### src/rtl/vga_barrido_pkg.sv
// Shared raster timing constants for the scan generator and the text-address
// stage. Both stages read X0/Y0 from here so their window origins agree.
package vga_pkg;
  localparam int H_SYNC  = 128;
  localparam int H_BACK  = 88;
  localparam int H_VIS   = 800;
  localparam int H_FRONT = 40;
  localparam int V_SYNC  = 2;
  localparam int V_BACK  = 33;
  localparam int V_VIS   = 480;
  localparam int V_FRONT = 10;

  localparam int H_TOT = H_SYNC + H_BACK + H_VIS + H_FRONT;
  localparam int V_TOT = V_SYNC + V_BACK + V_VIS + V_FRONT;
  localparam int X0    = H_SYNC + H_BACK;
  localparam int Y0    = V_SYNC + V_BACK;

  localparam int TXT_W   = 32;
  localparam int TXT_H   = 32;
  localparam int DIV_DEF = 2;

  localparam int CW_COL = 11;
  localparam int CW_FIL = 10;

  typedef logic [CW_COL-1:0] col_t;
  typedef logic [CW_FIL-1:0] fil_t;

  // Width of a modulo-n counter, never below one bit.
  function automatic int cnt_w(input int n);
    return (n > 1) ? $clog2(n) : 1;
  endfunction
endpackage

### src/rtl/vga_barrido_if.sv
// Raster outputs bundled for the downstream address stage.
interface vga_barrido_if;
  import vga_pkg::*;
  logic tick;
  col_t Columnas;
  fil_t Filas;
  logic hsync;
  logic vsync;
  logic visible;
  logic en_texto;
  logic inicio_cuadro;

  modport master (output tick, Columnas, Filas, hsync, vsync, visible,
                  en_texto, inicio_cuadro);
  modport slave  (input  tick, Columnas, Filas, hsync, vsync, visible,
                  en_texto, inicio_cuadro);
endinterface

### src/rtl/vga_contador_eje.sv
// One raster axis: count register with sync decode, plus the visible/window
// decode of the value the counter is about to take, so the caller can
// register those flags alongside the count.
module vga_contador_eje #(
  parameter int W     = 11,
  parameter int SYNC  = 128,
  parameter int BACK  = 88,
  parameter int VIS   = 800,
  parameter int FRONT = 40,
  parameter int WIN   = 32,
  parameter bit SYNC_POL = 1'b0
) (
  input  logic         clk,
  input  logic         reset,
  input  logic         i_en,
  input  logic         i_wrap,
  output logic [W-1:0] o_cnt,
  output logic         o_sync,
  output logic         o_vis_nxt,
  output logic         o_win_nxt,
  output logic         o_tc
);
  localparam int TOT = SYNC + BACK + VIS + FRONT;
  localparam logic [W-1:0] L_SYNC = W'(SYNC);
  localparam logic [W-1:0] L_P0   = W'(SYNC + BACK);
  localparam logic [W-1:0] L_VEND = W'(SYNC + BACK + VIS);
  localparam logic [W-1:0] L_WEND = W'(SYNC + BACK + WIN);
  localparam logic [W-1:0] L_LAST = W'(TOT - 1);

  logic [W-1:0] r_cnt;
  logic [W-1:0] w_nxt;
  logic         r_sync;

  // Next count: wrap beats enable, otherwise hold.
  always_comb begin
    w_nxt = r_cnt;
    if (i_wrap)    w_nxt = '0;
    else if (i_en) w_nxt = r_cnt + W'(1);
  end

  // Count and sync registered together; count 0 is the first sync unit.
  always_ff @(posedge clk) begin
    if (reset) begin
      r_cnt  <= '0;
      r_sync <= SYNC_POL;
    end else begin
      r_cnt  <= w_nxt;
      r_sync <= (w_nxt < L_SYNC) ? SYNC_POL : ~SYNC_POL;
    end
  end

  assign o_cnt     = r_cnt;
  assign o_sync    = r_sync;
  assign o_vis_nxt = (w_nxt >= L_P0) && (w_nxt < L_VEND);
  assign o_win_nxt = (w_nxt >= L_P0) && (w_nxt < L_WEND);
  assign o_tc      = (r_cnt == L_LAST);
endmodule

### src/rtl/vga_barrido.sv
// Raster timing generator: pixel-tick divider, horizontal/vertical counters,
// registered sync, visible, text-window and frame-start flags.
module vga_barrido #(
  parameter int DIV      = vga_pkg::DIV_DEF,
  parameter int H_SYNC   = vga_pkg::H_SYNC,
  parameter int H_BACK   = vga_pkg::H_BACK,
  parameter int H_VIS    = vga_pkg::H_VIS,
  parameter int H_FRONT  = vga_pkg::H_FRONT,
  parameter int V_SYNC   = vga_pkg::V_SYNC,
  parameter int V_BACK   = vga_pkg::V_BACK,
  parameter int V_VIS    = vga_pkg::V_VIS,
  parameter int V_FRONT  = vga_pkg::V_FRONT,
  parameter bit SYNC_POL = 1'b0,
  parameter int TXT_W    = vga_pkg::TXT_W,
  parameter int TXT_H    = vga_pkg::TXT_H
) (
  input  logic          clk,
  input  logic          reset,
  vga_barrido_if.master o_vga
);
  import vga_pkg::*;

  localparam int DW = cnt_w(DIV);

  logic [DW-1:0]     r_div;
  logic              w_fire;
  logic              r_tick;
  logic              r_visible;
  logic              r_en_texto;
  logic              r_inicio;
  logic [CW_COL-1:0] w_col;
  logic [CW_FIL-1:0] w_fil;
  logic              w_h_sync, w_v_sync;
  logic              w_h_vis, w_v_vis;
  logic              w_h_win, w_v_win;
  logic              w_h_tc, w_v_tc;
  logic              w_h_wrap, w_v_en, w_v_wrap;

  // The edge on which the divider sits at DIV-1 is the pixel advance edge.
  assign w_fire   = (r_div == DW'(DIV - 1));
  assign w_h_wrap = w_fire & w_h_tc;
  assign w_v_en   = w_h_wrap;
  assign w_v_wrap = w_h_wrap & w_v_tc;

  // Modulo-DIV divider; reset drops it to phase 0 whatever its phase was.
  always_ff @(posedge clk) begin
    if (reset)       r_div <= '0;
    else if (w_fire) r_div <= '0;
    else             r_div <= r_div + DW'(1);
  end

  vga_contador_eje #(
    .W(CW_COL), .SYNC(H_SYNC), .BACK(H_BACK), .VIS(H_VIS), .FRONT(H_FRONT),
    .WIN(TXT_W), .SYNC_POL(SYNC_POL)
  ) u_h (
    .clk(clk), .reset(reset), .i_en(w_fire), .i_wrap(w_h_wrap),
    .o_cnt(w_col), .o_sync(w_h_sync), .o_vis_nxt(w_h_vis),
    .o_win_nxt(w_h_win), .o_tc(w_h_tc)
  );

  vga_contador_eje #(
    .W(CW_FIL), .SYNC(V_SYNC), .BACK(V_BACK), .VIS(V_VIS), .FRONT(V_FRONT),
    .WIN(TXT_H), .SYNC_POL(SYNC_POL)
  ) u_v (
    .clk(clk), .reset(reset), .i_en(w_v_en), .i_wrap(w_v_wrap),
    .o_cnt(w_fil), .o_sync(w_v_sync), .o_vis_nxt(w_v_vis),
    .o_win_nxt(w_v_win), .o_tc(w_v_tc)
  );

  // Area flags and pulses registered on the same edge as the counters,
  // decoded from the counts being loaded so they describe the new position.
  always_ff @(posedge clk) begin
    if (reset) begin
      r_tick     <= 1'b0;
      r_visible  <= 1'b0;
      r_en_texto <= 1'b0;
      r_inicio   <= 1'b0;
    end else begin
      r_tick     <= w_fire;
      r_visible  <= w_h_vis & w_v_vis;
      r_en_texto <= w_h_win & w_v_win;
      r_inicio   <= w_v_wrap;
    end
  end

  assign o_vga.tick          = r_tick;
  assign o_vga.Columnas      = w_col;
  assign o_vga.Filas         = w_fil;
  assign o_vga.hsync         = w_h_sync;
  assign o_vga.vsync         = w_v_sync;
  assign o_vga.visible       = r_visible;
  assign o_vga.en_texto      = r_en_texto;
  assign o_vga.inicio_cuadro = r_inicio;
endmodule

### src/flat_wrapper.sv
// flat-port wrapper written by rule: the top's interface ports become plain ports
module vga_barrido_flat import vga_pkg::*;
#(
  parameter int DIV      = vga_pkg::DIV_DEF,
  parameter int H_SYNC   = vga_pkg::H_SYNC,
  parameter int H_BACK   = vga_pkg::H_BACK,
  parameter int H_VIS    = vga_pkg::H_VIS,
  parameter int H_FRONT  = vga_pkg::H_FRONT,
  parameter int V_SYNC   = vga_pkg::V_SYNC,
  parameter int V_BACK   = vga_pkg::V_BACK,
  parameter int V_VIS    = vga_pkg::V_VIS,
  parameter int V_FRONT  = vga_pkg::V_FRONT,
  parameter bit SYNC_POL = 1'b0,
  parameter int TXT_W    = vga_pkg::TXT_W,
  parameter int TXT_H    = vga_pkg::TXT_H
)
  (clk, reset, o_vga_tick, o_vga_Columnas, o_vga_Filas, o_vga_hsync, o_vga_vsync, o_vga_visible, o_vga_en_texto, o_vga_inicio_cuadro);
  vga_barrido_if o_vga_i ();
  input  logic clk;
  input  logic reset;
  output wire logic [$bits(o_vga_i.tick)-1:0] o_vga_tick;
  output wire logic [$bits(o_vga_i.Columnas)-1:0] o_vga_Columnas;
  output wire logic [$bits(o_vga_i.Filas)-1:0] o_vga_Filas;
  output wire logic [$bits(o_vga_i.hsync)-1:0] o_vga_hsync;
  output wire logic [$bits(o_vga_i.vsync)-1:0] o_vga_vsync;
  output wire logic [$bits(o_vga_i.visible)-1:0] o_vga_visible;
  output wire logic [$bits(o_vga_i.en_texto)-1:0] o_vga_en_texto;
  output wire logic [$bits(o_vga_i.inicio_cuadro)-1:0] o_vga_inicio_cuadro;
  assign o_vga_tick = o_vga_i.tick;
  assign o_vga_Columnas = o_vga_i.Columnas;
  assign o_vga_Filas = o_vga_i.Filas;
  assign o_vga_hsync = o_vga_i.hsync;
  assign o_vga_vsync = o_vga_i.vsync;
  assign o_vga_visible = o_vga_i.visible;
  assign o_vga_en_texto = o_vga_i.en_texto;
  assign o_vga_inicio_cuadro = o_vga_i.inicio_cuadro;
  vga_barrido #(.DIV(DIV), .H_SYNC(H_SYNC), .H_BACK(H_BACK), .H_VIS(H_VIS), .H_FRONT(H_FRONT), .V_SYNC(V_SYNC), .V_BACK(V_BACK), .V_VIS(V_VIS), .V_FRONT(V_FRONT), .SYNC_POL(SYNC_POL), .TXT_W(TXT_W), .TXT_H(TXT_H)) u_core (.clk(clk), .reset(reset), .o_vga(o_vga_i));
endmodule
### config.mk
export PLATFORM = asap7
export DESIGN_NAME = vga_barrido_flat
export DESIGN_NICKNAME = d
export VERILOG_FILES = /design/src/rtl/vga_barrido_pkg.sv /design/src/rtl/vga_barrido_if.sv /design/src/rtl/vga_contador_eje.sv /design/src/rtl/vga_barrido.sv /design/src/flat_wrapper.sv
export SDC_FILE = /design/constraint.sdc
export NUM_CORES = 1
export LEC_CHECK = 0
export BUFFER_PORTS_ARGS = -buffer_cell BUFx2_ASAP7_75t_R
export CELL_PAD_IN_SITES_DETAIL_PLACEMENT = 0
export CELL_PAD_IN_SITES_GLOBAL_PLACEMENT = 1
export CORE_ASPECT_RATIO = 0.9
export CORE_MARGIN = 1.2
export CORE_UTILIZATION = 39
export CORNER = BC
export DETAILED_ROUTE_END_ITERATION = 7
export PLACE_DENSITY = 0.83
export SLEW_MARGIN = 20
export SYNTH_ARGS = -nofsm -noshare
export SYNTH_HDL_FRONTEND = slang
export SYNTH_SLANG_ARGS = --single-unit
export TNS_END_PERCENT = 10
### constraint.sdc
# times in ps, capacitances in fF
create_clock -name clk -period 250 [get_ports clk]
set_input_delay 0 -clock clk [delete_from_list [all_inputs] [get_ports clk]]
set_output_delay 0 -clock clk [all_outputs]
set_load 1 [all_outputs]
### asap7_excerpts/config.mk
# Some lines of asap7/config.mk
# The design's config.mk overrides what is set with ?=.
export DONT_USE_CELLS          = *x1p*_ASAP7* *xp*_ASAP7*
export DONT_USE_CELLS          += SDF* ICG*
export PLACE_DENSITY ?= 0.60
export MIN_ROUTING_LAYER       ?= M2
export MIN_CLK_ROUTING_LAYER   ?= M4
export MAX_ROUTING_LAYER       ?= M7
### asap7_excerpts/tech.lef
# Some lines of asap7/lef/asap7_tech_1x_201209.lef
LAYER M2
  TYPE ROUTING ;
  DIRECTION HORIZONTAL ;
  WIDTH 0.018 ;
  PITCH 0.045 0.036 ;
END M2
LAYER M3
  TYPE ROUTING ;
  DIRECTION VERTICAL ;
  PITCH 0.036 ;
  WIDTH 0.018 ;
END M3
LAYER M4
  TYPE ROUTING ;
  DIRECTION HORIZONTAL ;
  PITCH 0.048 ;
  WIDTH 0.024 ;
END M4
LAYER M5
  TYPE ROUTING ;
  DIRECTION VERTICAL ;
  PITCH 0.048 ;
  WIDTH 0.024 ;
END M5
LAYER M6
  TYPE ROUTING ;
  DIRECTION HORIZONTAL ;
  PITCH 0.064 ;
  WIDTH 0.032 ;
END M6
LAYER M7
  TYPE ROUTING ;
  DIRECTION VERTICAL ;
  PITCH 0.064 ;
  WIDTH 0.032 ;
  TYPE ROUTING ;
  DIRECTION VERTICAL ;
END M7
# Some lines of asap7/lef/asap7sc7p5t_28_R_1x_220121a.lef
SITE asap7sc7p5t
  CLASS CORE ;
  SIZE 0.054 BY 0.270 ;
END asap7sc7p5t
### asap7_excerpts/setRC.tcl
# Some lines of asap7/setRC.tcl
# kohm/um and fF/um, for estimates until the routed wires are extracted.
set_layer_rc -layer M2 -resistance 4.62311E-02 -capacitance 1.84542E-01
set_layer_rc -layer M3 -resistance 3.63251E-02 -capacitance 1.53955E-01
set_layer_rc -layer M4 -resistance 2.03083E-02 -capacitance 1.89434E-01
set_layer_rc -layer M5 -resistance 1.93005E-02 -capacitance 1.71593E-01
set_layer_rc -layer M6 -resistance 1.18619E-02 -capacitance 1.76146E-01
set_layer_rc -layer M7 -resistance 1.25311E-02 -capacitance 1.47030E-01
set_wire_rc -signal -resistance 3.23151E-02 -capacitance 1.73323E-01
set_wire_rc -clock -resistance 5.13971E-02 -capacitance 1.44549E-01
### asap7_excerpts/cells.lib
/* Excerpt of the cell library that the flow read, with its values unchanged. Cells: for some kinds
   of gate, the type with the most instances after synthesis of run 1. It also covers part of the
   worst setup path after layout of run 1. Some of that path's arcs have their delay table, with
   only the index points near the path's slews and loads. The other tables are samples, cut to their
   first index points. Units and nominal conditions, the same in each file, are given once.
   Everything else is left out. */
/* asap7/lib/NLDM/asap7sc7p5t_INVBUF_RVT_FF_nldm_220122.lib.gz */
library (asap7sc7p5t_INVBUF_RVT_FF_nldm_211120) {
  delay_model : table_lookup;
  capacitive_load_unit (1,ff);
  leakage_power_unit : "1pW";
  time_unit : "1ps";
  voltage_unit : "1V";
  nom_temperature : 0;
  nom_voltage : 0.77;
  operating_conditions (PVT_0P77V_0C) {
    process : 1;
    temperature : 0;
    voltage : 0.77;
  }
  lu_table_template (delay_template_7x7_x1) {
    variable_1 : input_net_transition;
    variable_2 : total_output_net_capacitance;
  }
  cell (BUFx3_ASAP7_75t_R) {
    area : 0.08748;
    pin (Y) {
      direction : output;
      function : "A";
      max_capacitance : 92.16;
      timing () {
        related_pin : "A";
        timing_sense : positive_unate;
        timing_type : combinational;
        cell_fall (delay_template_7x7_x1) {
          index_1 ("10, 20, 40");
          index_2 ("2.88, 5.76");
          values ( \
            "15.4008, 18.1104", \
            "18.4813, 21.196", \
            "23.1935, 26.0286" \
          );
        }
      }
    }
    pin (A) {
      direction : input;
      capacitance : 0.693513;
    }
  }
  cell (INVx1_ASAP7_75t_R) {
    area : 0.04374;
    leakage_power () {
      value : 32.6162;
    }
    pin (Y) {
      direction : output;
      function : "!A";
      max_capacitance : 46.08;
    }
    pin (A) {
      direction : input;
      capacitance : 0.683716;
    }
  }
}
/* asap7/lib/NLDM/asap7sc7p5t_SIMPLE_RVT_FF_nldm_211120.lib.gz */
library (asap7sc7p5t_SIMPLE_RVT_FF_nldm_250407) {
  lu_table_template (delay_template_7x7) {
    variable_1 : input_net_transition;
    variable_2 : total_output_net_capacitance;
  }
  cell (AND5x1_ASAP7_75t_R) {
    area : 0.11664;
    pin (Y) {
      direction : output;
      function : "(A * B * C * D * E)";
      max_capacitance : 368.64;
      timing () {
        related_pin : "C";
        timing_sense : positive_unate;
        timing_type : combinational;
        cell_rise (delay_template_7x7) {
          index_1 ("5, 10");
          index_2 ("5.76, 11.52");
          values ( \
            "42.0192, 57.9313", \
            "42.8791, 58.7997" \
          );
        }
      }
    }
    pin (A) {
      direction : input;
      capacitance : 0.565781;
    }
    pin (B) {
      direction : input;
      capacitance : 0.521039;
    }
    pin (C) {
      direction : input;
      capacitance : 0.519626;
    }
    pin (D) {
      direction : input;
      capacitance : 0.519304;
    }
    pin (E) {
      direction : input;
      capacitance : 0.560405;
    }
  }
  cell (NAND2x1_ASAP7_75t_R) {
    area : 0.08748;
    pin (Y) {
      direction : output;
      function : "(!A) + (!B)";
      max_capacitance : 46.08;
      timing () {
        related_pin : "B";
        timing_sense : negative_unate;
        timing_type : combinational;
        cell_rise (delay_template_7x7) {
          index_1 ("5, 10, 20");
          index_2 ("1.44, 2.88, 5.76");
          values ( \
            "8.31209, 12.2772, 19.9626", \
            "9.91639, 13.8902, 21.6295", \
            "12.84, 17.2648, 25.0184" \
          );
        }
      }
    }
    pin (A) {
      direction : input;
      capacitance : 1.07898;
    }
    pin (B) {
      direction : input;
      capacitance : 1.08055;
    }
  }
  cell (NOR2x1_ASAP7_75t_R) {
    area : 0.08748;
    cell_leakage_power : 45.8729;
    leakage_power () {
      value : 45.8729;
    }
    pin (Y) {
      direction : output;
      function : "(!A * !B)";
      max_capacitance : 46.08;
    }
    pin (A) {
      direction : input;
      capacitance : 1.08944;
    }
    pin (B) {
      direction : input;
      capacitance : 1.10419;
    }
  }
  cell (OR4x1_ASAP7_75t_R) {
    area : 0.10206;
    pin (Y) {
      direction : output;
      function : "(A) + (B) + (C) + (D)";
      max_capacitance : 46.08;
      timing () {
        related_pin : "D";
        timing_sense : positive_unate;
        timing_type : combinational;
        cell_fall (delay_template_7x7) {
          index_1 ("20, 40, 80");
          index_2 ("0.72, 1.44");
          values ( \
            "27.7786, 30.6621", \
            "30.1552, 33.0999", \
            "33.5614, 36.5843" \
          );
        }
      }
    }
    pin (A) {
      direction : input;
      capacitance : 0.65693;
    }
    pin (B) {
      direction : input;
      capacitance : 0.613645;
    }
    pin (C) {
      direction : input;
      capacitance : 0.612334;
    }
    pin (D) {
      direction : input;
      capacitance : 0.630443;
    }
  }
}
/* asap7/lib/NLDM/asap7sc7p5t_SEQ_RVT_FF_nldm_220123.lib */
library (asap7sc7p5t_SEQ_RVT_FF_nldm_220123) {
  power_lut_template (passive_power_template_7x1) {
    variable_1 : input_transition_time;
  }
  cell (DFFHQNx1_ASAP7_75t_R) {
    area : 0.2916;
    leakage_power () {
      value : 150.698;
    }
    pin (QN) {
      direction : output;
      function : "IQN";
      max_capacitance : 46.08;
    }
    pin (CLK) {
      direction : input;
      capacitance : 0.52201;
      internal_power () {
        when : "(!D * !QN)";
        fall_power (passive_power_template_7x1) {
          index_1 ("5, 10");
          values ( \
            "0.729938, 0.724046" \
          );
        }
      }
    }
    pin (D) {
      direction : input;
      capacitance : 0.62135;
    }
    ff (IQN,IQNN) {
      clocked_on : "CLK";
      next_state : "!D";
    }
  }
}
The excerpt's cells in the synthesized netlist of run 1
cells by type
  cell type                      count  area (µm²)
  INVx1                          31     1.356
  DFFHQNx1                       28     8.165
  NOR2x1                         14     1.225
  NAND2x1                        7      0.612
  AND5x1                         4      0.467
  OR4x1                          4      0.408
  types not in the excerpt (21)  90     9.842
  total                          178    22.074

Cell delays on the worst setup path of the routed design of run 1
Loads are pin plus wire capacitance. Wire resistance can move a delay away from a plain table lookup.

start of the path
  path type = flip-flop to flip-flop
  clock arrival at the launching flip-flop = 38.0 ps

arc by arc
  cell type  timing arc  edge in and out  input wire delay (ps)  input slew (ps)  load capacitance (fF)  arc delay (ps)
  DFFHQNx2   CLK->QN     rise->fall       0.0                    34.7             1.94                   48.5
  OR5x1      E->Y        fall->fall       0.1                    17.7             4.37                   45.7
  BUFx3      A->Y        fall->fall       0.5                    31.9             4.88                   23.1
  OR5x1      B->Y        fall->fall       0.5                    12.7             3.11                   38.0
  OR4x1      D->Y        fall->fall       0.2                    24.6             1.20                   30.2
  NAND2x1    B->Y        fall->rise       0.1                    12.8             2.47                   13.5
  AO21x1     A1->Y       rise->rise       0.4                    20.7             0.57                   14.2
  AND5x1     C->Y        rise->rise       0.0                    7.1              0.77                   28.6

at the end point
  data arrival time = 281.6 ps
  required time = 281.3 ps
  slack = -0.3 ps

==> results of run 1 <==
[layer usage]
layer	GRT usage [%]	vias up	routed length, µm
M5	1.97	0	14
M4	1.61	16	28
M7	0	-	0
M3	11.3	66	204
M6	0	0	0
M1	-	701	-
M2	13.2	893	198
[critical path, stage by stage (launching register included)]
cell and delay [ps]:
DFFHQNx2 49, OR5x1 46, BUFx3 23, OR5x1 38, OR4x1 30, NAND2x1 14
AO21x1 14, AND5x1 29
[cell families after synthesis]
group	count (synthesis)	share of synthesized area, %
AO/OA/AOI/OAI	19	8.92
XOR/XNOR	11	7.99
buffers and inverters	38	9.11
flip-flops	28	37.0
AND/OR/NAND/NOR	82	37.0
[registers in the layout (all words and copies together) (netlist names)]
signal and cells:
u_core.o_vga.en_texto 1, u_core.o_vga.inicio_cuadro 1, u_core.o_vga.tick 1, u_core.o_vga.visible 1, u_core.r_div 1, u_core.u_h.o_cnt 11, u_core.u_h.o_sync 1, u_core.u_v.o_cnt 10
u_core.u_v.o_sync 1
[how the worst max path moves through the flow]
stage | end | cells past startpoint | slack [ps]
floorplan | u_core.o_vga.en_texto$_SDFF_PP0_ | 8 | -7
global route | u_core.o_vga.visible$_SDFF_PP0_ | 7 | -6
CTS | u_core.o_vga.visible$_SDFF_PP0_ | 8 | -0.6
global placement | u_core.o_vga.visible$_SDFF_PP0_ | 8 | 0.6
finish | u_core.o_vga.visible$_SDFF_PP0_ | 7 | -0.3
detailed placement | u_core.o_vga.visible$_SDFF_PP0_ | 8 | -0.3
[layout by cell type (no fill, tap or decap), types with 2 or more instances in the layout]
cell type  instances
OAI21x1            4
AND2x2             8
DFFHQNx1          27
AND4x1             3
XOR2x2             2
INVx1             30
NAND3x1            6
AO21x1             7
OR5x1              5
XNOR2x2            9
OA211x2            2
OR3x2              3
AND3x1            13
BUFx2             33
AND5x1             4
NAND2x1            7
BUFx3             27
OA21x2             4
OR2x2              5
OR4x1              4
NOR2x1            14
OR3x1              7
[timing repair]
action,4_1_cts,5_1_grt
hold buffers,2,0
setup buffers,2,1
setup endpoints to repair,1,3
pin swaps,5,7
resized for setup,2,1
endpoints found under the hold margin,11,0
[report_power, final]
part	switching, W	total (W)	internal [W]
combinational	0.00000840	0.0000170	0.00000856
clock	0.0000528	0.0000790	0.0000262
sequential	0.00000123	0.000172	0.000170
total	0.0000625	0.000268	0.000205
[metrics by stage]
step | power (W) | utilization [%] | setup TNS, ps
2_1_floorplan | 0.000189 | - | -13.5
4_1_cts | 0.000268 | 52.3 | -0.591
5_1_grt | 0.000273 | 52.5 | -12.5
3_3_place_gp | 0.000193 | 51.0 | 0
6_report | 0.000268 | 52.5 | -0.298
3_5_place_dp | 0.000192 | 51.0 | -0.307
[final cells by class]
class | instances | area, µm²
multi-input cells | 112 | 11.9
repair buffers | 58 | 4.69
flip-flops and latches | 28 | 8.18
inverters | 31 | 1.37
clock buffers | 4 | 0.335
well taps | 50 | 1.46
fillers | 296 | 25.3
==> impl_results.md, run 1 <==
- Status: finished with violations
- Violated checks: setup timing
- Seq/Total Area, Yosys: 37.0%
- Final instance area: ~28 µm²
- Critical R2R Launch: u_core.u_h.o_cnt[0]$_SDFF_PP0_
- Hold Crit Endpoint: u_core.u_h.o_sync$_SDFF_PP0_
- DP Area: 27.1 µm²
- PwrDens: 9570 mW/mm²
- Critical Path Fanout Max: 5
- Hold Crit Class: in2reg
- DRC viols: 0
- Crit start category: register
- Slew at the pin with the worst max-slew slack: 88.6 ps
- RSZ-0062 raised after global routing: true
- Dominant synthesized flop cell: DFFHQNx1
- Average size of a mapped cell: 0.124 µm²
- Crit path capture type: register
- CTS Buf Count: 3
- Clk slew on worst S/H paths: 36 ps
- Post-synth top area share: 37.0%
- Clock sink count: 28
- CTS tree: done
- Syn_nets: 180
- Syn Inst Count: around 180
- Async set-reset flop share out of synthesis: 0%
- Non-Filler Instances: 283
- Setup skew after layout: 3.40 ps
- Synthesized area: 22.1 µm²
- Mean routed wirelength per cell: roughly 1.6 µm
- Largest net degree at the start of global routing: 18
- Share of layout cells above drive strength 1: about 43%
- WHS Path Cells: 4
- Max Slew Vio Count: 0
- Starting DRT DRC Count: 12
- Initial Util: 41.5%
- Die height: between 9 and 10 µm
- Largest area contributor in the netlist: DFFHQNx1
- Die W: between 10 and 15 µm
- Period utilisation layout: 100%
- Max H-tree Level: 1
- Setup ws final: -0.298 ps
- Final HPWL DP: around 350 µm
- Arrival time at the worst endpoint: 282 ps
- Total die area: slightly below 100 µm²
- PortBufs: 28
- Vias in the first global route: 1,690
- Overflow after GRT: 0
- Pre-Repair DR Iteration Count: 3
- Max Root-Sink Buffers: 2
- Synth Warn #: 1
- #FFs+latches synth: 28
- Data required, critical path: 281 ps
- Clock Latency Late Sink: between 30 and 40 ps
- Final setup fails: 1
- Cell count after placement: 274
- Row count: 25
- Setup CP Type: reg2reg
- Reg-to-reg slack, setup: -0.3 ps
- Post-DRT Antenna Nets: 0
- Netlist cell types: 27
- Total track usage: 5.81%
- Final GP Congestion: ~0.53
- Worst reg2reg endpoint: u_core.o_vga.visible$_SDFF_PP0_
- Vias per inst: 5.92
- Worst slack, placed: -0.307 ps
- Ports: 29
- Max-cap violations: 0
- Worst slew margin: between 70% and 80%
- Crit path time final: 250 ps
- CP Launch Point: u_core.u_h.o_cnt[0]$_SDFF_PP0_
- Root buffer cell: BUFx2
- Leak: 20.3 nW
- Antenna cells: 0
- # nets final: 236
- Post-synth top cells: 31 x INVx1, 28 x DFFHQNx1, 14 x NOR2x1
- Max IR drop VDD: 3090 µV
- Worst R2R Path Depth: 7
- Final hold violations: 0
- Via count: 1,676
- Hold_sp: reset
- Top post-synthesis cells by area: DFFHQNx1 37%, XNOR2x2 6.5%, INVx1 6.1%
- Hold Slack: 10.1 ps
- Max Clk Rate: 4000 MHz
- First-pass GRT wire length: 746 µm
- Routed Wire Length: around 450 µm
- Layout area overhead: 26.6%
- Core Footprint: 53.2 µm²
- Most common cell in the netlist: INVx1
(Power assumes the default switching activity.)
==> run 2, diff against run 1 <==
--- a/config.mk
+++ b/config.mk
@@ -10,12 +10,14 @@
 export CELL_PAD_IN_SITES_GLOBAL_PLACEMENT = 1
 export CORE_ASPECT_RATIO = 0.9
 export CORE_MARGIN = 1.2
-export CORE_UTILIZATION = 39
+export CORE_UTILIZATION = 40
 export CORNER = BC
 export DETAILED_ROUTE_END_ITERATION = 7
-export PLACE_DENSITY = 0.83
+export PLACE_DENSITY = 0.76
 export SLEW_MARGIN = 20
 export SYNTH_ARGS = -nofsm -noshare
 export SYNTH_HDL_FRONTEND = slang
+export SYNTH_HIERARCHICAL = 1
+export SYNTH_MINIMUM_KEEP_SIZE = 0
 export SYNTH_SLANG_ARGS = --single-unit
 export TNS_END_PERCENT = 10
==> run 2 against run 1 <==
The flow still finishes with violations (setup timing). Setup slack worse by 8.3 ps. Cell count up 12%. Sequential cell count unchanged. Via count up 18%. Clock power down 9.4%. Utilization up 1.3 points. Synthesized cell count up 16%. Critical endpoint is now u_core/o_vga.en_texto$_SDFF_PP0_. Highest routed layer unchanged.
==> impl_results.md, run 2 <==
- Post-synth top area share: 33.2% (-3.8 points)
- Net switching power: 0.0000622 W (-0.43%)
- CTS tree: done
- Max FFs per register: 11 (unchanged)
- Crit path time final: 259 ps (+8.28 ps)
- Mean routed wirelength per cell: 1.61 µm (+2.4%)
- Max-cap violations: 0 (unchanged)
- Max H-tree Level: 1 (unchanged)
- Routed Wire Length: 509 µm (+14%)
- Die height: 9.84 µm (+3.2%)
- Combinational share of power: 5.6% (-0.7 points)
- Non-Filler Instances: 316 (+12%)
- Dominant synthesized flop cell: DFFHQNx1
- Clock power frac: 27.9% (-1.6 points)
- Most common cell in the netlist: INVx1
- Starting DRT DRC Count: 42 (+30)
- Top post-synthesis cells by area: DFFHQNx1 33%, AND3x1 6.8%, INVx1 6.4%
- RSZ-0062 raised after global routing: true
- Period utilisation layout: 103% (+3.3 points)
- Arrival time at the worst endpoint: 288 ps (+6 ps)
- Antenna cells: 0 (unchanged)
- Root buffer cell: BUFx2
- Max Clk Rate: 3870 MHz (-3.2%)
- Row count: 26 (+4.0%)
- DRC viols: 0 (unchanged)
- Overflow after GRT: 0 (unchanged)
- PwrDens: 8290 mW/mm² (-13%)
- Final HPWL DP: 402 µm (+14%)
- Internal power: 0.000195 W (-5.0%)
- Max Root-Sink Buffers: 2 (unchanged)
- Worst slew margin: 86.2% (+14 points)
- Final GP Congestion: 0.533 (about the same)
- Critical Path Fanout Max: 5 (unchanged)
- Leak: 23.0 nW (+13%)
- Initial Util: 42.7% (+1.2 points)
- Total die area: 105 µm² (+6.5%)
- Slew at the pin with the worst max-slew slack: 44.3 ps (-44.3 ps)
- Syn_nets: 208 (+16%)
- Total track usage: 6.05% (+0.25 points)
- First-pass GRT wire length: 837 µm (+12%)
- Final hold violations: 0 (unchanged)
- Share of layout cells above drive strength 1: 43.2% (+0.26 points)
- Crit start category: register
- Pre-Repair DR Iteration Count: 4 (+1)
- Worst R2R Path Depth: 10 (+3)
- PortBufs: 28 (unchanged)
- Status: finished with violations
- Average size of a mapped cell: 0.119 µm² (-3.7%)
- Post-DRT Antenna Nets: 0 (unchanged)
- Cell count after placement: 309 (+13%)
- Die W: 10.7 µm (+3.2%)
- Postcts setup bufs: 0 (-2)
- Hold Crit Class: in2reg
- Setup ws final: -8.57 ps (-8.28 ps)
- Violated checks: setup timing
- Synthesized area: 24.6 µm² (+11%)
- Clock Latency Late Sink: 40 ps (about the same)
- Clock sink count: 28 (unchanged)
- Synth Warn #: 35 (+34)
- Setup skew after layout: 5.61 ps (+2.21 ps)
- Sw Share: 24.2% (+0.84 points)
- Data required, critical path: 279 ps (-2 ps)
- Setup CP Type: reg2reg
- # nets final: 267 (+13%)
- Vias in the first global route: 1,825 (+8.0%)
- Max IR drop VDD: 3330 µV (+7.6%)
- Core Footprint: 57.6 µm² (+8.3%)
- Worst slack, placed: -14.4 ps (-14.1 ps)
- Layout area overhead: 26.1%
- WHS Path Cells: 4 (unchanged)
- Crit path capture type: register
- Post-synth top cells: 36 x INVx1, 28 x DFFHQNx1, 19 x AND3x1
- Ports: 29 (unchanged)
- Final setup fails: 2 (+1)
- Largest area contributor in the netlist: DFFHQNx1
- Via count: 1,981 (+18%)
- Syn Inst Count: 206 (+16%)
- Max Slew Vio Count: 0 (unchanged)
- Commonest cells after routing, fill and taps aside: 34 x BUFx2, 34 x INVx1, 32 x BUFx3, 27 x DFFHQNx1, 17 x AND3x1
- Netlist cell types: 35 (+30%)
- #FFs+latches synth: 28 (unchanged)
- Sequential share of power: 66.5% (+2.4 points)
- Vias per inst: 6.27 (+5.9%)
- Seq/Total Area, Yosys: 33.2% (-3.8 points)
- Clk slew on worst S/H paths: 37 ps (+2 ps)
- Largest net degree at the start of global routing: 17 (-1)
- Reg-to-reg slack, setup: -9 ps (-8 ps)
- Async set-reset flop share out of synthesis: 0% (unchanged)
- CTS Buf Count: 3 (unchanged)
[run 2: metal layers]
layer	up-vias	track usage, %	routed length, µm
M1	812	-	-
M2	1047	15.1	226
M3	106	10.6	217
M5	0	1.38	13
M7	-	0	0
M6	0	0	0
M4	16	2.41	50
[run 2: final timing paths]
| path | from | to |
|---|---|---|
| setup / recovery | u_core/u_v/o_cnt[6]$_SDFF_PP0_ | u_core/o_vga.en_texto$_SDFF_PP0_ |
| hold / removal | reset | u_core/u_v/o_cnt[3]$_SDFF_PP0_ |
| setup reg to reg | u_core/u_v/o_cnt[6]$_SDFF_PP0_ | u_core/o_vga.en_texto$_SDFF_PP0_ |
| hold reg to reg | u_core/r_div$_SDFF_PP0_ | u_core/o_vga.tick$_SDFF_PP0_ |
[run 2: cells by family after synthesis]
kind of cell,count (synthesis),share of synthesized area (%)
simple gates,92,35.7
buf+inv,49,11.7
compound gates,30,14.8
flops,28,33.2
xor+xnor,6,4.09
fa+ha+maj,1,0.533
[run 2: area by class of cell]
type,instances,area (µm²)
clock buffer,3,0.219
fill,310,26.6
multi-input combinational,129,13.8
sequential,28,8.18
clock inverter,1,0.0729
tap,52,1.52
timing repair buffer,66,5.47
inverter,37,1.72
[run 2: repair_timing]
item	4_1_cts	5_1_grt
pin swaps	7	5
setup endpoints to repair	2	4
hold endpoints to repair	9	0
hold buffers	3	0
gates resized for setup	2	3
[run 2: stage by stage]
stage	instance area, µm²	setup TNS, ps	util, %	total power (W)	hold slack (ps)
3_3_place_gp	30.2	-23.0	52.4	0.000191	22.4
6_report	31.0	-14.5	53.8	0.000257	4.85
3_5_place_dp	30.2	-25.3	52.4	0.000191	22.6
2_1_floorplan	24.8	-38.3	-	0.000186	-4.79
4_1_cts	30.9	-14.0	53.6	0.000258	5.27
5_1_grt	31.0	-26.7	53.8	0.000263	6.43
[run 2: power by group through the flow]
stage | combinational (W) | clock, W | sequential, W
after floorplan | 0.00000832 | 0 | 0.000178
after global placement | 0.0000135 | 0 | 0.000178
after global routing | 0.0000152 | 0.0000762 | 0.000171
final | 0.0000144 | 0.0000716 | 0.000171
after CTS | 0.0000144 | 0.0000725 | 0.000171
after detailed placement | 0.0000135 | 0 | 0.000178
[run 2: critical path: stages, from the launching register on]
cell	delay [ps]
DFFHQNx2	47
AND3x2	23
AND4x1	22
AND4x1	26
AND3x2	31
BUFx3	17
OR3x1	11
AO221x1	17
AO21x1	13
AND4x1	22
AND3x1	18
==> run 3, diff against run 2 <==
--- a/config.mk
+++ b/config.mk
@@ -5,7 +5,7 @@
 export SDC_FILE = /design/constraint.sdc
 export NUM_CORES = 1
 export LEC_CHECK = 0
-export BUFFER_PORTS_ARGS = -buffer_cell BUFx2_ASAP7_75t_R
+export BUFFER_PORTS_ARGS = -buffer_cell BUFx4_ASAP7_75t_R
 export CELL_PAD_IN_SITES_DETAIL_PLACEMENT = 0
 export CELL_PAD_IN_SITES_GLOBAL_PLACEMENT = 1
 export CORE_ASPECT_RATIO = 0.9
==> run 3 against run 2 <==
Sequential power hardly changed. Non-clock buffer count is 3 higher. Highest routed layer unchanged. Register-to-register slack hardly changed. The flow still finishes with violations (setup timing). Clock-buffer cell count is 1 higher.
==> impl_results.md, run 3 (synthesis results as in run 2) <==
- DRC viols: 0 (unchanged)
- First-pass GRT wire length: 852 µm (+1.8%)
- Clock sink count: 28 (unchanged)
- Busiest layer in global routing: M2
- PwrDens: 8060 mW/mm² (-2.7%)
- Max IR drop VDD: 3190 µV (-4.3%)
- Row count: 26 (unchanged)
- CTS Buf Count: 3 (unchanged)
- Critical Path Fanout Max: 6 (+1)
- Mean routed wirelength per cell: 1.66 µm (+2.8%)
- Ports: 29 (unchanged)
- Via count: 2,028 (+2.4%)
- Pre-Repair DR Iteration Count: 3 (-1)
- Max H-tree Level: 1 (unchanged)
- Antenna cells: 0 (unchanged)
- Layout area overhead: 30.1%
- Die W: 10.7 µm (unchanged)
- Max Clk Rate: 3860 MHz (-0.10%)
- Hold Crit Class: in2reg
- Final instance area: 32.0 µm² (+3.1%)
- # nets final: 270 (+1.1%)
- Share of layout cells above drive strength 1: 43.4% (+0.26 points)
- Slew at the pin with the worst max-slew slack: 45.8 ps (+1.52 ps)
- Clk slew on worst S/H paths: 35 ps (-3 ps)
- Crit path time final: 259 ps (+0.267 ps)
- Max Root-Sink Buffers: 2 (unchanged)
- Arrival time at the worst endpoint: 288 ps (about the same)
- Final GP Congestion: 0.561 (+5.3%)
- Setup TNS: -15.7 ps (-1.19 ps)
- Filler instances: 348 (+12%)
- Overflow after GRT: 0 (unchanged)
- Total die area: 105 µm² (unchanged)
- Clock Latency Late Sink: 38 ps (about the same)
- Initial Util: 42.7% (unchanged)
- Global routing M2 resource utilization: 16.6% (+1.4 points)
- Worst slew margin: 85.7% (-0.48 points)
- Post-DRT Antenna Nets: 0 (unchanged)
- Final hold violations: 0 (unchanged)
- CTS tree: done
- Largest net degree at the start of global routing: 16 (-1)
- Die height: 9.84 µm (unchanged)
- Commonest cells after routing, fill and taps aside: 37 x BUFx3, 34 x INVx1, 28 x BUFx4, 27 x DFFHQNx1, 17 x AND3x1
- Commonest non-fill, non-tap cell in the layout: BUFx3
- Period utilisation layout: 104% (+0.11 points)
- Sequential cell area: 8.18 µm² (unchanged)
- M3 Use GR: 10.5% (-0.15 points)
- Max Slew Vio Count: 0 (unchanged)
- Final setup fails: 2 (unchanged)
- Vias in the first global route: 1,747 (-4.3%)
- Setup skew after layout: 4.43 ps (-1.17 ps)
- Routed Wire Length: 528 µm (+3.7%)
- Vias per inst: 6.36 (+1.4%)
- Setup CP Type: reg2reg
- Area of the multi-input gates: 13.8 µm² (-0.11%)
- GR Util M4: 2.26% (-0.16 points)
- Leak: 24.3 nW (+5.7%)
- Status: finished with violations
- Data required, critical path: 279 ps (about the same)
- Violated checks: setup timing
- Final HPWL DP: 406 µm (+0.97%)
- Setup ws final: -8.84 ps (-0.267 ps)
- Total track usage: 6.22% (+0.17 points)
- Post-layout util: 55.5% (+1.7 points)
- DP Area: 30.9 µm² (+2.4%)
- Crit path capture type: register
- Root buffer cell: BUFx2
- Max-cap violations: 0 (unchanged)
- Max FFs per register: 11 (unchanged)
- Core Footprint: 57.6 µm² (unchanged)
- PortBufs: 28 (unchanged)
- RSZ-0062 raised after global routing: true
- Crit start category: register
- Starting DRT DRC Count: 29 (-31%)
-- run 3: cell types whose count changed in the layout (fill, tap and decap cells not counted) --
cell    delta
AO22x1     +1
AO22x2     -1
BUFx2     -27
BUFx3      +5
BUFx4     +28
BUFx4f     -1
BUFx6f     -1
INVx3      -1
-- run 3: where the power goes --
| group | switching, W | leakage (nW) | total [W] | internal (W) |
|---|---|---|---|---|
| clock | 0.0000495 | 0.174 | 0.0000711 | 0.0000216 |
| sequential | 0.00000144 | 4.65 | 0.000171 | 0.000170 |
| combinational | 0.00000821 | 19.4 | 0.0000158 | 0.00000754 |
| total | 0.0000592 | 24.3 | 0.000258 | 0.000199 |
-- run 3: layer usage --
layer | routed length [µm] | vias up
M4 | 45 | 16
M3 | 230 | 113
M1 | - | 819
M2 | 241 | 1080
M6 | 0 | 0
M7 | 0 | -
M5 | 10 | 0
-- run 3: final timing paths --
kind / start / end / slack (ps) / depth (start not counted)
worst max-delay path: u_core/u_h/o_cnt[3]$_SDFF_PP0_ / u_core/o_vga.en_texto$_SDFF_PP0_ / -9 / 10
worst min-delay path: reset / u_core/u_v/o_cnt[9]$_SDFF_PP0_ / 9 / 5
worst max register to register: u_core/u_h/o_cnt[3]$_SDFF_PP0_ / u_core/o_vga.en_texto$_SDFF_PP0_ / -9 / 10
worst min register to register: u_core/r_div$_SDFF_PP0_ / u_core/o_vga.tick$_SDFF_PP0_ / 48 / 1
-- run 3: cell type report --
type	instances	area share [%]
Timing Repair Buffer	69	20.2
Sequential cell	28	25.6
Tap cell	52	4.74
Multi-Input combinational cell	129	43.2
Inverter	37	5.38
Clock buffer	4	0.912
-- run 3: repair_timing --
| item | CTS | global route |
|---|---|---|
| hold endpoints to repair | 11 | 0 |
| hold buffers | 3 | 0 |
| endpoints found under the setup margin | 2 | 3 |
| setup buffers | 2 | 2 |
| gates resized for setup | 2 | 0 |
| pin swaps | 7 | 1 |
-- run 3: worst max-delay path, cell delays in order (launching register included) --
cell      delay [ps]
DFFHQNx1          44
OR3x1             27
INVx1             11
AND5x2            26
AND2x4            20
INVx4              6
OR5x1             40
XNOR2x1           22
NAND2x1           12
AND4x1            21
AND3x1            18
-- run 3: metrics by stage --
step	total power [W]	worst slack, ps	hold WS [ps]	std cells
2_1_floorplan	0.000186	-19.3	-4.79	206
3_3_place_gp	0.000192	-13.5	20.8	308
3_5_place_dp	0.000192	-14.5	21.1	308
4_1_cts	0.000260	-6.19	7.80	317
5_1_grt	0.000264	-14.5	10.2	319
6_report	0.000258	-8.84	8.73	319
